===== config.mk =====
export PLATFORM = ihp-sg13g2
export DESIGN_NAME = pwallace_mac
export DESIGN_NICKNAME = d
export VERILOG_FILES = /design/src/rtl/pwallace_mac.sv
export SDC_FILE = /design/constraint.sdc
export NUM_CORES = 1
export LEC_CHECK = 0
export ABC_AREA = 1
export BUFFER_PORTS_ARGS = -buffer_cell sg13g2_buf_2
export CORE_UTILIZATION = 55
export DETAILED_ROUTE_END_ITERATION = 10
export PLACE_DENSITY = 0.73
export SLEW_MARGIN = 20
export SYNTH_ARGS = -nofsm -noshare
export SYNTH_HDL_FRONTEND = slang
export SYNTH_SLANG_ARGS = --single-unit

===== constraint.sdc =====
create_clock -name clk -period 2.6 [get_ports clk]
set_clock_uncertainty 0.1 [all_clocks]
set_input_delay 0.39 -clock clk [delete_from_list [all_inputs] [get_ports clk]]
set_output_delay 0.39 -clock clk [all_outputs]
set_load 0.01 [all_outputs]

===== src/rtl/pwallace_mac.sv =====
// pwallace_mac: pipelined Wallace-tree multiply-accumulate.
// Stage 0 registers the operands. Partial products (modified Baugh-Wooley
// when sgn=1) are reduced by a tree of 3:2 compressors into a redundant
// sum/carry pair that is registered at stage 1. The carry-propagate add is
// placed in the next register stage, or is merged into the final stage when
// STAGES=2. The final stage extends the product and loads it or adds it to
// the accumulator. An operation sampled at edge N is reported in the cycle
// after edge N+STAGES.
module pwallace_mac #(
  parameter int WIDTH  = 8,
  parameter int STAGES = 3,
  parameter int GUARD  = 4
) (
  input  logic                     clk,
  input  logic                     reset,
  input  logic                     in_valid,
  input  logic [WIDTH-1:0]         a,
  input  logic [WIDTH-1:0]         b,
  input  logic                     sgn,
  input  logic                     acc,
  output logic                     out_valid,
  output logic [2*WIDTH+GUARD-1:0] out,
  output logic                     ovf
);

  localparam int PW    = 2 * WIDTH;
  localparam int ACC_W = PW + GUARD;
  localparam int NR    = WIDTH + 1;  // WIDTH partial-product rows plus the Baugh-Wooley constant row

  // Row count entering reduction level lvl. Each level turns every group of
  // three rows into two and passes the leftover rows through unchanged.
  function automatic int rows_at(input int n0, input int lvl);
    int n;
    n = n0;
    for (int i = 0; i < lvl; i++) n = n - n / 3;
    return n;
  endfunction

  // Number of 3:2 levels needed to get down to two rows.
  function automatic int num_levels(input int n0);
    int n;
    int l;
    n = n0;
    l = 0;
    while (n > 2) begin
      n = n - n / 3;
      l = l + 1;
    end
    return l;
  endfunction

  localparam int LVLS = num_levels(NR);

  // Modified Baugh-Wooley constant: 2^WIDTH + 2^(2*WIDTH-1), modulo 2^(2*WIDTH).
  localparam logic [PW-1:0] BW_CORR = (PW'(1) << WIDTH) | (PW'(1) << (PW - 1));

  // Stage 0: registered operands.
  logic             v0;
  logic [WIDTH-1:0] a0;
  logic [WIDTH-1:0] b0;
  logic             sgn0;
  logic             acc0;

  // Stage 1: redundant sum/carry pair from the tree.
  logic             v1;
  logic [PW-1:0]    sum1;
  logic [PW-1:0]    car1;
  logic             sgn1;
  logic             acc1;

  // Operand fields seen by the final accumulate stage.
  logic             fin_v;
  logic [PW-1:0]    fin_p;
  logic             fin_sgn;
  logic             fin_acc;

  logic [ACC_W-1:0] acc_reg;

  // Valid bits of stages 0 and 1; reset drops any operation in flight.
  always_ff @(posedge clk or posedge reset) begin
    if (reset) begin
      v0 <= 1'b0;
      v1 <= 1'b0;
    end else begin
      v0 <= in_valid;
      v1 <= v0;
    end
  end

  // Stage 0 data capture; data registers carry no reset, only valid does.
  always_ff @(posedge clk) begin
    if (in_valid) begin
      a0   <= a;
      b0   <= b;
      sgn0 <= sgn;
      acc0 <= acc;
    end
  end

  // ------------------------------------------------------------------
  // Partial-product generation
  // ------------------------------------------------------------------
  logic [PW-1:0] pp [NR];

  genvar gi;
  generate
    for (gi = 0; gi < WIDTH; gi++) begin : g_pp
      // In signed mode the terms that involve exactly one operand sign bit
      // are inverted; the sign-times-sign term stays positive.
      localparam logic [WIDTH-1:0] INV = (gi == WIDTH - 1) ?
                                         {1'b0, {(WIDTH-1){1'b1}}} :
                                         {1'b1, {(WIDTH-1){1'b0}}};
      logic [WIDTH-1:0] bits;
      assign bits   = (a0 & {WIDTH{b0[gi]}}) ^ (INV & {WIDTH{sgn0}});
      assign pp[gi] = {{WIDTH{1'b0}}, bits} << gi;
    end
  endgenerate

  assign pp[WIDTH] = sgn0 ? BW_CORR : '0;

  // ------------------------------------------------------------------
  // Wallace reduction: each level is a column of 3:2 compressors.
  // Carries beyond bit PW-1 are dropped since the product is mod 2^PW.
  // ------------------------------------------------------------------
  genvar gl, gg, gr;
  generate
    for (gl = 0; gl < LVLS; gl++) begin : g_lvl
      localparam int N = rows_at(NR, gl);
      localparam int G = N / 3;
      logic [PW-1:0] src [N];
      logic [PW-1:0] dst [N-G];

      if (gl == 0) begin : g_from_pp
        assign src = pp;
      end else begin : g_from_prev
        assign src = g_lvl[gl-1].dst;
      end

      for (gg = 0; gg < G; gg++) begin : g_csa
        assign dst[2*gg]   = src[3*gg] ^ src[3*gg+1] ^ src[3*gg+2];
        assign dst[2*gg+1] = ((src[3*gg]   & src[3*gg+1]) |
                              (src[3*gg]   & src[3*gg+2]) |
                              (src[3*gg+1] & src[3*gg+2])) << 1;
      end

      for (gr = 3 * G; gr < N; gr++) begin : g_pass
        assign dst[gr-G] = src[gr];
      end
    end
  endgenerate

  logic [PW-1:0] tree_s;
  logic [PW-1:0] tree_c;
  assign tree_s = g_lvl[LVLS-1].dst[0];
  assign tree_c = g_lvl[LVLS-1].dst[1];

  // Stage 1 data: register the redundant pair and the per-operation mode bits.
  always_ff @(posedge clk) begin
    if (v0) begin
      sum1 <= tree_s;
      car1 <= tree_c;
      sgn1 <= sgn0;
      acc1 <= acc0;
    end
  end

  // ------------------------------------------------------------------
  // Carry-propagate add and delay stages
  // ------------------------------------------------------------------
  generate
    if (STAGES == 2) begin : g_short
      // No room for a separate CPA stage: the add feeds the accumulator directly.
      assign fin_v   = v1;
      assign fin_p   = sum1 + car1;
      assign fin_sgn = sgn1;
      assign fin_acc = acc1;
    end else begin : g_mid
      localparam int D = STAGES - 2;
      logic [D-1:0]  dv;
      logic [D-1:0]  ds;
      logic [D-1:0]  da;
      logic [PW-1:0] dp [D];

      // Valid shift chain through the CPA/delay stages.
      always_ff @(posedge clk or posedge reset) begin
        if (reset) begin
          dv <= '0;
        end else begin
          dv <= D'({dv, v1});
        end
      end

      // First delay stage resolves the carry; later ones just move the product.
      always_ff @(posedge clk) begin
        if (v1) begin
          dp[0] <= sum1 + car1;
          ds[0] <= sgn1;
          da[0] <= acc1;
        end
        for (int i = 1; i < D; i++) begin
          if (dv[i-1]) begin
            dp[i] <= dp[i-1];
            ds[i] <= ds[i-1];
            da[i] <= da[i-1];
          end
        end
      end

      assign fin_v   = dv[D-1];
      assign fin_p   = dp[D-1];
      assign fin_sgn = ds[D-1];
      assign fin_acc = da[D-1];
    end
  endgenerate

  // ------------------------------------------------------------------
  // Final stage: extend, load or accumulate, overflow detect
  // ------------------------------------------------------------------
  logic [ACC_W-1:0] ext;
  logic [ACC_W:0]   sum_w;
  logic [ACC_W-1:0] result;
  logic             ovf_hit;

  // Extension, accumulate sum and overflow condition for the operation at the last stage.
  always_comb begin
    ext     = fin_sgn ? {{GUARD{fin_p[PW-1]}}, fin_p} : {{GUARD{1'b0}}, fin_p};
    sum_w   = {1'b0, acc_reg} + {1'b0, ext};
    result  = fin_acc ? sum_w[ACC_W-1:0] : ext;
    ovf_hit = 1'b0;
    if (fin_sgn) begin
      // Two same-sign addends producing a result of the other sign.
      ovf_hit = (acc_reg[ACC_W-1] == ext[ACC_W-1]) &&
                (sum_w[ACC_W-1] != acc_reg[ACC_W-1]);
    end else begin
      ovf_hit = sum_w[ACC_W];
    end
  end

  // Output/accumulator register: updates only on a valid operation; ovf is sticky across accumulates.
  always_ff @(posedge clk or posedge reset) begin
    if (reset) begin
      out_valid <= 1'b0;
      acc_reg   <= '0;
      ovf       <= 1'b0;
    end else begin
      out_valid <= fin_v;
      if (fin_v) begin
        acc_reg <= result;
        ovf     <= fin_acc ? (ovf | ovf_hit) : 1'b0;
      end
    end
  end

  assign out = acc_reg;

endmodule


==> results.ini, run 1 <==
[die]
die_area_sq_um = 31800
rows = 37
die_w_microns = 178
fp.dieH_microns = 178
initial_core_util_pct = 56.6
taps = 0
core_sq_um = 19900
io_pins = 43

[place]
dp_cells = 968
place.gp.congestion = 0.469
dpl-instance-area_sq_um = 12100
place_ws_ps = 549
hpwlAfterDp_microns = 14300
io_buffer_count = 42

[critical_path]
max_stage_delay_ps = 210
cp-start-kind = flip-flop
crit_type = flip-flop to flip-flop
cp_top_family = simple AND/OR/NAND/NOR gates
cp_max_fo = 3
cp.arrival_ps = 2170
crit_path_top_delay_cell = dfrbpq_1
cpMostUsedCell = nand2_2
cp-end-kind = flip-flop
worstPathRequired_ps = 2680
crit_buf_inv = 0
worstPathCellList = nand2_2, o21ai_1, nand2_2, nand2_2, nand2_2, nand3_1, nand3_1, nand2_2, nand2_2, nand2_2, nand3_1, nand2_2, nand2_2, nand2_2, nand3_1, nand2_2, nand2_2, nand2_2, nand3_1, a21oi_1, nand2_2, nand2_2, nand2_2, nand2_2

[cts]
hold_buffers = 0
cts_resized = 0
cts_setup_buffers = 0
cts_buffers = 17
cts_root_buffer = buf_8
clkTransAtPathRegs_ps = 30
cts_tree = done
cts.sinks = 89
h-tree-depth = 4
worstSkewPairLatency_ps = 300
cts_max_path_buffers = 2

[routing]
drc = 0
drt-pass1-iter-count = 4
drtIter0Drc = 236
ant_nets = 0
routedWlPerCell_microns = 18.1
dr_total_vias = 5369
drt_wl_total_microns = 17900
vias_per_cell = 5.41

[sta]
max_freq_mhz = 480
setup_ws_ps = 517
finalSetupViolations = 0
hold_viol = 0
hold_slack_ps = 116
slew_headroom_pct = 90.1
finalCritPeriodShare_pct = 80.1
tns_ps = 0
rsz0062_at_grt = no
drv_slew = 0
drv_fanout = 1
fin_crit_ps = 2080
tightestPinTransition_ps = 248

[yosys]
syn_area_sq_um = 11300
seq_area_frac_synth_pct = 38.6
syn_area_per_cell_sq_um = 13.0
synthCells = 868
synth_xor_area_share_pct = 12.3
yosys_warnings = 1
synth_area_leaders = dfrbpq_1 39%, nand2_1 12%, xnor2_1 8.4%
ys_seq_elements = 89
synth_compound_area_share_pct = 14.2
synth_commonest_cells = 182 x nand2_1, 89 x dfrbpq_1, 89 x inv_1
synth_comb_area_leader = simple AND/OR/NAND/NOR gates
synth_top_area_share_pct = 38.6
yosysTopAreaCell = dfrbpq_1
ys.flop_type = dfrbpq_1
ys_types = 32
synthMuxAreaShare_pct = 1.14
synth_simple_gate_area_share_pct = 26.6
yosysMostFrequentCell = nand2_1

[layout]
finalInstanceArea_sq_um = 12900
fin_util_pct = 64.5
drive_gt1_share_pct = 9.07
final_cells = 992
register_area_sq_um = 4360
synthToLayoutAreaGrowth_pct = 13.9
n_antenna_cell = 0
fillCellCount = 1103
multi_input_area_sq_um = 6130
nets = 1008

[status]
status = finished, violations left
violations = fanout limit

[pwr]
power_density_nw_per_um2 = 465
leakagePower_nw = 503
finalPower_mw = 5.98
ir_drop_uv = 10500

[global_routing]
grt_max_degree = 17
track_usage_pct = 7.99
grt_first_pass_wirelength_microns = 29900
grt_pass1_vias = 5369
overflow = 0
antenna_found_initial = 0

[hold_path]
hold_class = primary input to flip-flop

[run]
maxCapViolCount = 0

-- flip-flops by register name, summed over array words and instances, names as in the netlist, 8 cells and up --
| register | count |
|---|---|
| out | 20 |
| g_mid.dp | 16 |
| sum1 | 16 |
| car1 | 10 |
| a0 | 8 |
| b0 | 8 |
-- worst paths after layout --
kind,slack (ps),startpoint,end,cells after the start
min,120,in_valid,v0,1
max,520,g_mid.dp[0][0],ovf,24
min in group asynchronous,370,reset,out[12],2
min reg2reg,150,fin_v,out_valid,0
max in group asynchronous,1720,reset,v1,3
max reg2reg,520,g_mid.dp[0][0],ovf,24
-- kinds of logic after synthesis --
family / Yosys count
mux: 7
simple gates: 375
xor+xnor: 96
flops: 89
compound gates: 171
other cells: 1
buf+inv: 129
-- power breakdown --
group | internal (mW) | switching, mW | total, mW
clock | 0.928 | 0.425 | 1.35
sequential | 2.38 | 0.243 | 2.62
combinational | 0.882 | 1.12 | 2.00
-- cell type report --
class,instances,area share (%)
flip-flops and latches,89,33.9
inverters,93,3.99
clock buffers,17,5.83
clock inverters,7,0.296
repair buffers,73,4.71
multi-input cells,649,47.7
tie cells,64,3.61
-- cells in the final DEF (no fill, tap or decap) --
master	n
nor3_1	4
a21o_1	1
buf_1	31
nor2_1	74
nand4_1	5
xnor2_1	65
or3_1	1
nor2b_1	15
or2_1	7
nor2b_2	1
a21oi_1	61
inv_2	4
nand3_1	17
buf_16	16
inv_1	96
mux2_1	6
nand2_2	21
xor2_1	31
and2_1	5
nand2_1	182
tiehi	64
a22oi_1	22
buf_8	1
or2_2	2
a21oi_2	1
o21ai_1	86
nand2b_1	38
nor2_2	1
nand3b_1	1
buf_2	42
dfrbpq_1	89
mux2_2	1
and4_1	1
-- metal layers --
metal   vias to the layer above  wire length [microns]  global-route usage [%]
Metal4                        0                    469                       0
Metal5                        -                      0                       0
Metal3                      105                   7560                    12.3
Metal1                     3010                      -                       -
Metal2                     2254                   9890                    20.4
No activity file was read; power rests on OpenSTA's default activity.
==> run 2: changes to the inputs <==
Clock period 2.6 ns to 1.93 ns, I/O delays scaled along.
==> results.ini, run 2 (same netlist as run 1, synthesis figures left out) <==
[layout]
register_area_sq_um = 4380  ; was 4360 sq um
final_cell_mix = 169 x nand2_1, 122 x buf_1, 94 x inv_1  ; was 182 x nand2_1, 96 x inv_1, 89 x dfrbpq_1
n_antenna_cell = 0  ; unchanged
multi_input_area_sq_um = 6210  ; was 6130 sq um
fin_util_pct = 69.4  ; was 64.5%
largest_reg_flops = 20  ; unchanged
final_cells = 1104  ; was 992
final_common_cell = nand2_1  ; unchanged
fillCellCount = 962  ; was 1103
drive_gt1_share_pct = 13.1  ; was 9.07%
nets = 1120  ; was 1008
synthToLayoutAreaGrowth_pct = 22.6  ; was 13.9%

[die]
core_sq_um = 19900  ; unchanged
fp.dieH_microns = 178  ; unchanged
taps = 0  ; unchanged
die_area_sq_um = 31800  ; unchanged
rows = 37  ; unchanged
initial_core_util_pct = 56.6  ; unchanged
die_w_microns = 178  ; unchanged
io_pins = 43  ; unchanged

[status]
violations = fanout limit, setup timing  ; was fanout limit
status = finished, violations left  ; unchanged

[sta]
slew_headroom_pct = 89.3  ; was 90.1%
finalCritPeriodShare_pct = 107  ; was 80.1%
finalSetupViolations = 8  ; was 0
tns_ps = -630  ; was 0 ps
tightestPinTransition_ps = 268  ; was 248 ps
drv_fanout = 1  ; unchanged
max_freq_mhz = 486  ; was 480 MHz
fin_crit_ps = 2060  ; was 2080 ps
hold_viol = 0  ; unchanged
setup_ws_ps = -129  ; was 517 ps
hold_slack_ps = 54.7  ; was 116 ps
rsz0062_at_grt = yes  ; was no
drv_slew = 0  ; unchanged

[routing]
drc = 0  ; unchanged
drt-pass1-iter-count = 5  ; was 4
vias_per_cell = 5.44  ; was 5.41
drtIter0Drc = 450  ; was 236
ant_nets = 0  ; unchanged
routedWlPerCell_microns = 18.9  ; was 18.1 microns
dr_total_vias = 6009  ; was 5369
drt_wl_total_microns = 20800  ; was 17900 microns

[critical_path]
cp-start-kind = flip-flop  ; unchanged
crit_type = flip-flop to flip-flop  ; unchanged
cp.arrival_ps = 2140  ; was 2170 ps
r2r-start = out[1]  ; was g_mid.dp[0][0]
crit_path_start = out[1]  ; was g_mid.dp[0][0]
worstPathRequired_ps = 2010  ; was 2680 ps
cp_max_fo = 4  ; was 3
cp-end-kind = flip-flop  ; unchanged

[cts]
cts_tree = done  ; unchanged
cts_root_buffer = buf_8  ; unchanged
cts.sinks = 89  ; unchanged
hold_buffers = 0  ; unchanged
clkTransAtPathRegs_ps = 30  ; about the same
cts_buffers = 17  ; unchanged
h-tree-depth = 4  ; unchanged
worstSkewPairLatency_ps = 300  ; about the same
cts_max_path_buffers = 2  ; unchanged

[hold_path]
min_from = a[6]  ; was in_valid
hold_class = primary input to flip-flop  ; unchanged

[pwr]
finalPower_mw = 8.73  ; was 5.98 mW
leakagePower_nw = 470  ; was 503 nW
ir_drop_uv = 16300  ; was 10500 uV
power_density_nw_per_um2 = 631  ; was 465 nW/um^2

[global_routing]
grt_first_pass_wirelength_microns = 34300  ; was 29900 microns
grt_pass1_vias = 5962  ; was 5369
track_usage_pct = 9.13  ; was 7.99%
antenna_found_initial = 0  ; unchanged
grt_max_degree = 17  ; unchanged
overflow = 0  ; unchanged

[place]
hpwlAfterDp_microns = 14200  ; was 14300 microns
io_buffer_count = 42  ; unchanged
dp_cells = 988  ; was 968
place.gp.congestion = 0.466  ; was 0.469

[run]
maxCapViolCount = 0  ; unchanged

[run 2: cell count changes in the layout (fill, tap and decap cells not counted), moves of 4 or more]
cell	delta
a21oi_1	-4
a21oi_2	+4
nand2_1	-13
buf_1	+91
nand2_2	+13
dfrbpq_2	+13
buf_2	+20
dfrbpq_1	-13
[run 2: area by class of cell]
| cell class | count | area share, % |
|---|---|---|
| Tie cell | 64 | 3.36 |
| Clock buffer | 17 | 5.42 |
| Sequential cell | 89 | 31.7 |
| Inverter | 93 | 3.74 |
| Clock inverter | 7 | 0.275 |
| Multi-Input combinational cell | 649 | 44.9 |
| Timing Repair Buffer | 185 | 10.6 |
[run 2: final timing paths]
kind / endpoint / slack (ps) / cells past startpoint
hold reg to reg: out_valid / 150 / 0
setup / recovery: ovf / -130 / 25
setup reg to reg: ovf / -130 / 25
max in group asynchronous: out[4] / 1150 / 3
hold / removal: a0[6] / 50 / 3
min in group asynchronous: out[14] / 240 / 2
[run 2: critical path, stage by stage, from the launching register on]
cell and delay (ps):
dfrbpq_2 220, nor2_2 50, o21ai_1 130, nand2_2 90, nand2_2 50, nand2_2 50
nand3_1 60, nand3_1 130, nand2_2 60, nand2_2 70, nand2_2 40, buf_1 80
nand3_1 90, nand2_2 70, nand2_2 50, nand2b_1 60, nand2_2 60, nand2_2 50
nand2_2 60, nand2_2 40, nand4_1 100, nand2_2 70, a21oi_2 60, nand2_2 40
nand2_2 40, nand2_2 30
[run 2: through the flow]
step	area, sq um	worst slack [ps]
6_report	13800	-129
5_1_grt	13800	-329
4_1_cts	13600	-18.5
3_5_place_dp	12200	-26.2
3_3_place_gp	12200	23.9
2_1_floorplan	11700	66.5
[run 2: power breakdown]
part           switching [mW]  internal (mW)  total, mW
sequential              0.339           3.22       3.56
combinational            1.79           1.53       3.32
clock                   0.601           1.25       1.85
total                    2.73           6.00       8.73
[run 2: layer usage]
metal / vias to the layer above / global-route usage (%) / wire length [microns]
Metal5: - / 0 / 0
Metal4: 0 / 0.697 / 1500
Metal3: 224 / 13.5 / 8510
Metal2: 2563 / 23.5 / 10800
Metal1: 3222 / - / -
[run 2: timing repair]
| action | in CTS | in global routing |
|---|---|---|
| endpoints found under the setup margin | 3 | 23 |
| pin swaps | 2 | 23 |
| resized for setup | 4 | 51 |
| setup buffers | 84 | 34 |
==> run 3: changes to the inputs <==
==> constraint.sdc (replaced) <==
create_clock -name clk -period 1.93 [get_ports clk]
set_clock_uncertainty 0.1 [all_clocks]
set_input_delay 0.193 -clock clk [delete_from_list [all_inputs] [get_ports clk]]
set_output_delay 0.193 -clock clk [all_outputs]
set_load 0.01 [all_outputs]
==> results.ini, run 3 (same netlist as run 1, synthesis figures left out) <==
[status]
violations = fanout limit, setup timing  ; unchanged
status = finished, violations left  ; unchanged

[die]
die_area_sq_um = 31800  ; unchanged
io_pins = 43  ; unchanged
taps = 0  ; unchanged
die_w_microns = 178  ; unchanged
core_sq_um = 19900  ; unchanged
rows = 37  ; unchanged
initial_core_util_pct = 56.6  ; unchanged
fp.dieH_microns = 178  ; unchanged

[place]
place_ws_ps = -39.1  ; was -26.2 ps
place.gp.congestion = 0.466  ; about the same
dp_cells = 988  ; unchanged
io_buffer_count = 42  ; unchanged
hpwlAfterDp_microns = 14300  ; was 14200 microns

[critical_path]
cp.arrival_ps = 2260  ; was 2140 ps
cp-start-kind = flip-flop  ; unchanged
r2r_cells = 24  ; was 25
r2r-start = g_mid.dp[0][0]  ; was out[1]
cp_top_family = buffers and inverters  ; was simple AND/OR/NAND/NOR gates
crit_type = flip-flop to flip-flop  ; unchanged
crit_path_top_delay_cell = dfrbpq_1  ; was dfrbpq_2
crit_buf_inv = 16  ; was 1
ff2ff_setup_slack_ps = -270  ; was -130 ps
worstPathCellList = nand2_2, o21ai_1, nand2_2, nand2_2, nand2_2, buf_1, buf_1, buf_1, buf_1, buf_1, buf_1, buf_1, buf_1, buf_1, buf_1, buf_1, buf_1, buf_1, buf_1, buf_1, buf_2, nand2_2, xor2_1, o21ai_1
reg2reg_to = out[4]  ; was ovf
cp_max_fo = 2  ; was 4
max_stage_delay_ps = 190  ; was 220 ps
worstPathRequired_ps = 2000  ; was 2010 ps
cp-end-kind = flip-flop  ; unchanged
cpMostUsedCell = buf_1  ; was nand2_2

[layout]
n_antenna_cell = 0  ; unchanged
final_cells = 1115  ; was 1104
final_common_cell = nand2_1  ; unchanged
nets = 1131  ; was 1120
synthToLayoutAreaGrowth_pct = 24.6  ; was 22.6%
largest_reg_flops = 20  ; unchanged
fin_util_pct = 70.5  ; was 69.4%
final_cell_mix = 170 x nand2_1, 126 x buf_1, 95 x inv_1  ; was 169 x nand2_1, 122 x buf_1, 94 x inv_1
drive_gt1_share_pct = 10.9  ; was 13.1%

[run]
maxCapViolCount = 0  ; unchanged

[global_routing]
track_usage_pct = 9.17  ; was 9.13%
antenna_found_initial = 0  ; unchanged
grt_pass1_vias = 5997  ; was 5962
grt_first_pass_wirelength_microns = 34400  ; was 34300 microns
overflow = 0  ; unchanged
grt_max_degree = 17  ; unchanged

[pwr]
power_density_nw_per_um2 = 628  ; was 631 nW/um^2
leakagePower_nw = 463  ; was 470 nW
ir_drop_uv = 14300  ; was 16300 uV

[sta]
rsz0062_at_grt = yes  ; unchanged
slew_headroom_pct = 90.0  ; was 89.3%
max_freq_mhz = 455  ; was 486 MHz
hold_slack_ps = 146  ; was 54.7 ps
finalSetupViolations = 9  ; was 8
fin_crit_ps = 2200  ; was 2060 ps
tightestPinTransition_ps = 250  ; was 268 ps
drv_slew = 0  ; unchanged
drv_fanout = 1  ; unchanged
finalCritPeriodShare_pct = 114  ; was 107%
hold_viol = 0  ; unchanged
setup_ws_ps = -266  ; was -129 ps

[routing]
drc = 0  ; unchanged
dr_total_vias = 6134  ; was 6009
routedWlPerCell_microns = 19.1  ; was 18.9 microns
drt_wl_total_microns = 21300  ; was 20800 microns
ant_nets = 0  ; unchanged
drt-pass1-iter-count = 5  ; unchanged
drtIter0Drc = 330  ; was 450
vias_per_cell = 5.50  ; was 5.44

[hold_path]
min_delay_worst_endpoint = out_valid  ; was a0[6]
min_from = fin_v  ; was a[6]
hold_depth = 0  ; was 3
hold_class = flip-flop to flip-flop  ; was primary input to flip-flop

[cts]
worstSkewPairLatency_ps = 290  ; was 300 ps
cts_max_path_buffers = 2  ; unchanged
cts_tree = done  ; unchanged
clkTransAtPathRegs_ps = 30  ; about the same
cts.sinks = 89  ; unchanged
cts_buffers = 17  ; unchanged
h-tree-depth = 4  ; unchanged
cts_root_buffer = buf_8  ; unchanged

## run 3: worst register-to-register path: cells and delay by family, from the launching register on
kind | cells | stage delay [ps]
buf+inv | 16 | 1100
flops | 1 | 190
xor+xnor | 1 | 110
simple gates | 5 | 320
compound gates | 2 | 240
## run 3: area by class of cell
cell class              instances  area (sq um)
repair buffers                196          1730
clock inverters                 7          38.1
clock buffers                  17           749
fillers                       947          5870
inverters                      93           515
multi-input cells             649          6200
flip-flops and latches         89          4370
tie cells                      64           464
## run 3: timing repair
| action | CTS | global route |
|---|---|---|
| hold endpoints to repair | 19 | 0 |
| pin swaps | 5 | 15 |
| hold buffers | 19 | 0 |
| cloned | 0 | 0 |
| setup endpoints to repair | 3 | 23 |
| gates resized for setup | 1 | 34 |
| setup buffers | 85 | 29 |
## run 3: layer usage
metal | global-route usage (%) | wire length [microns]
Metal2 | 23.4 | 11100
Metal3 | 13.4 | 8510
Metal4 | 1.15 | 1650
Metal5 | 0 | 22
## run 3: where the power goes
group / internal, mW / switching (mW) / total (mW)
logic: 1.58 / 1.85 / 3.42
clock network: 1.25 / 0.607 / 1.86
registers: 3.21 / 0.343 / 3.55
## run 3: worst max-delay path by stage
stage	startpoint	endpoint	slack, ps	cells past startpoint
floorplan	out[0]	ovf	70	24
global placement	out[1]	ovf	30	24
detailed placement	out[1]	ovf	-40	24
CTS	out[0]	ovf	-20	24
global route	g_mid.dp[0][0]	out[4]	-420	24
finish	g_mid.dp[0][0]	out[4]	-270	24
## run 3: per-stage QoR
step           cell area, sq um  total power [mW]  setup TNS [ps]
2_1_floorplan             11700              5.65               0
3_3_place_gp              12200              6.23               0
3_5_place_dp              12200              6.27           -45.6
4_1_cts                   13900              8.56           -20.5
5_1_grt                   14100              9.40           -3240
6_report                  14100              8.83           -1240
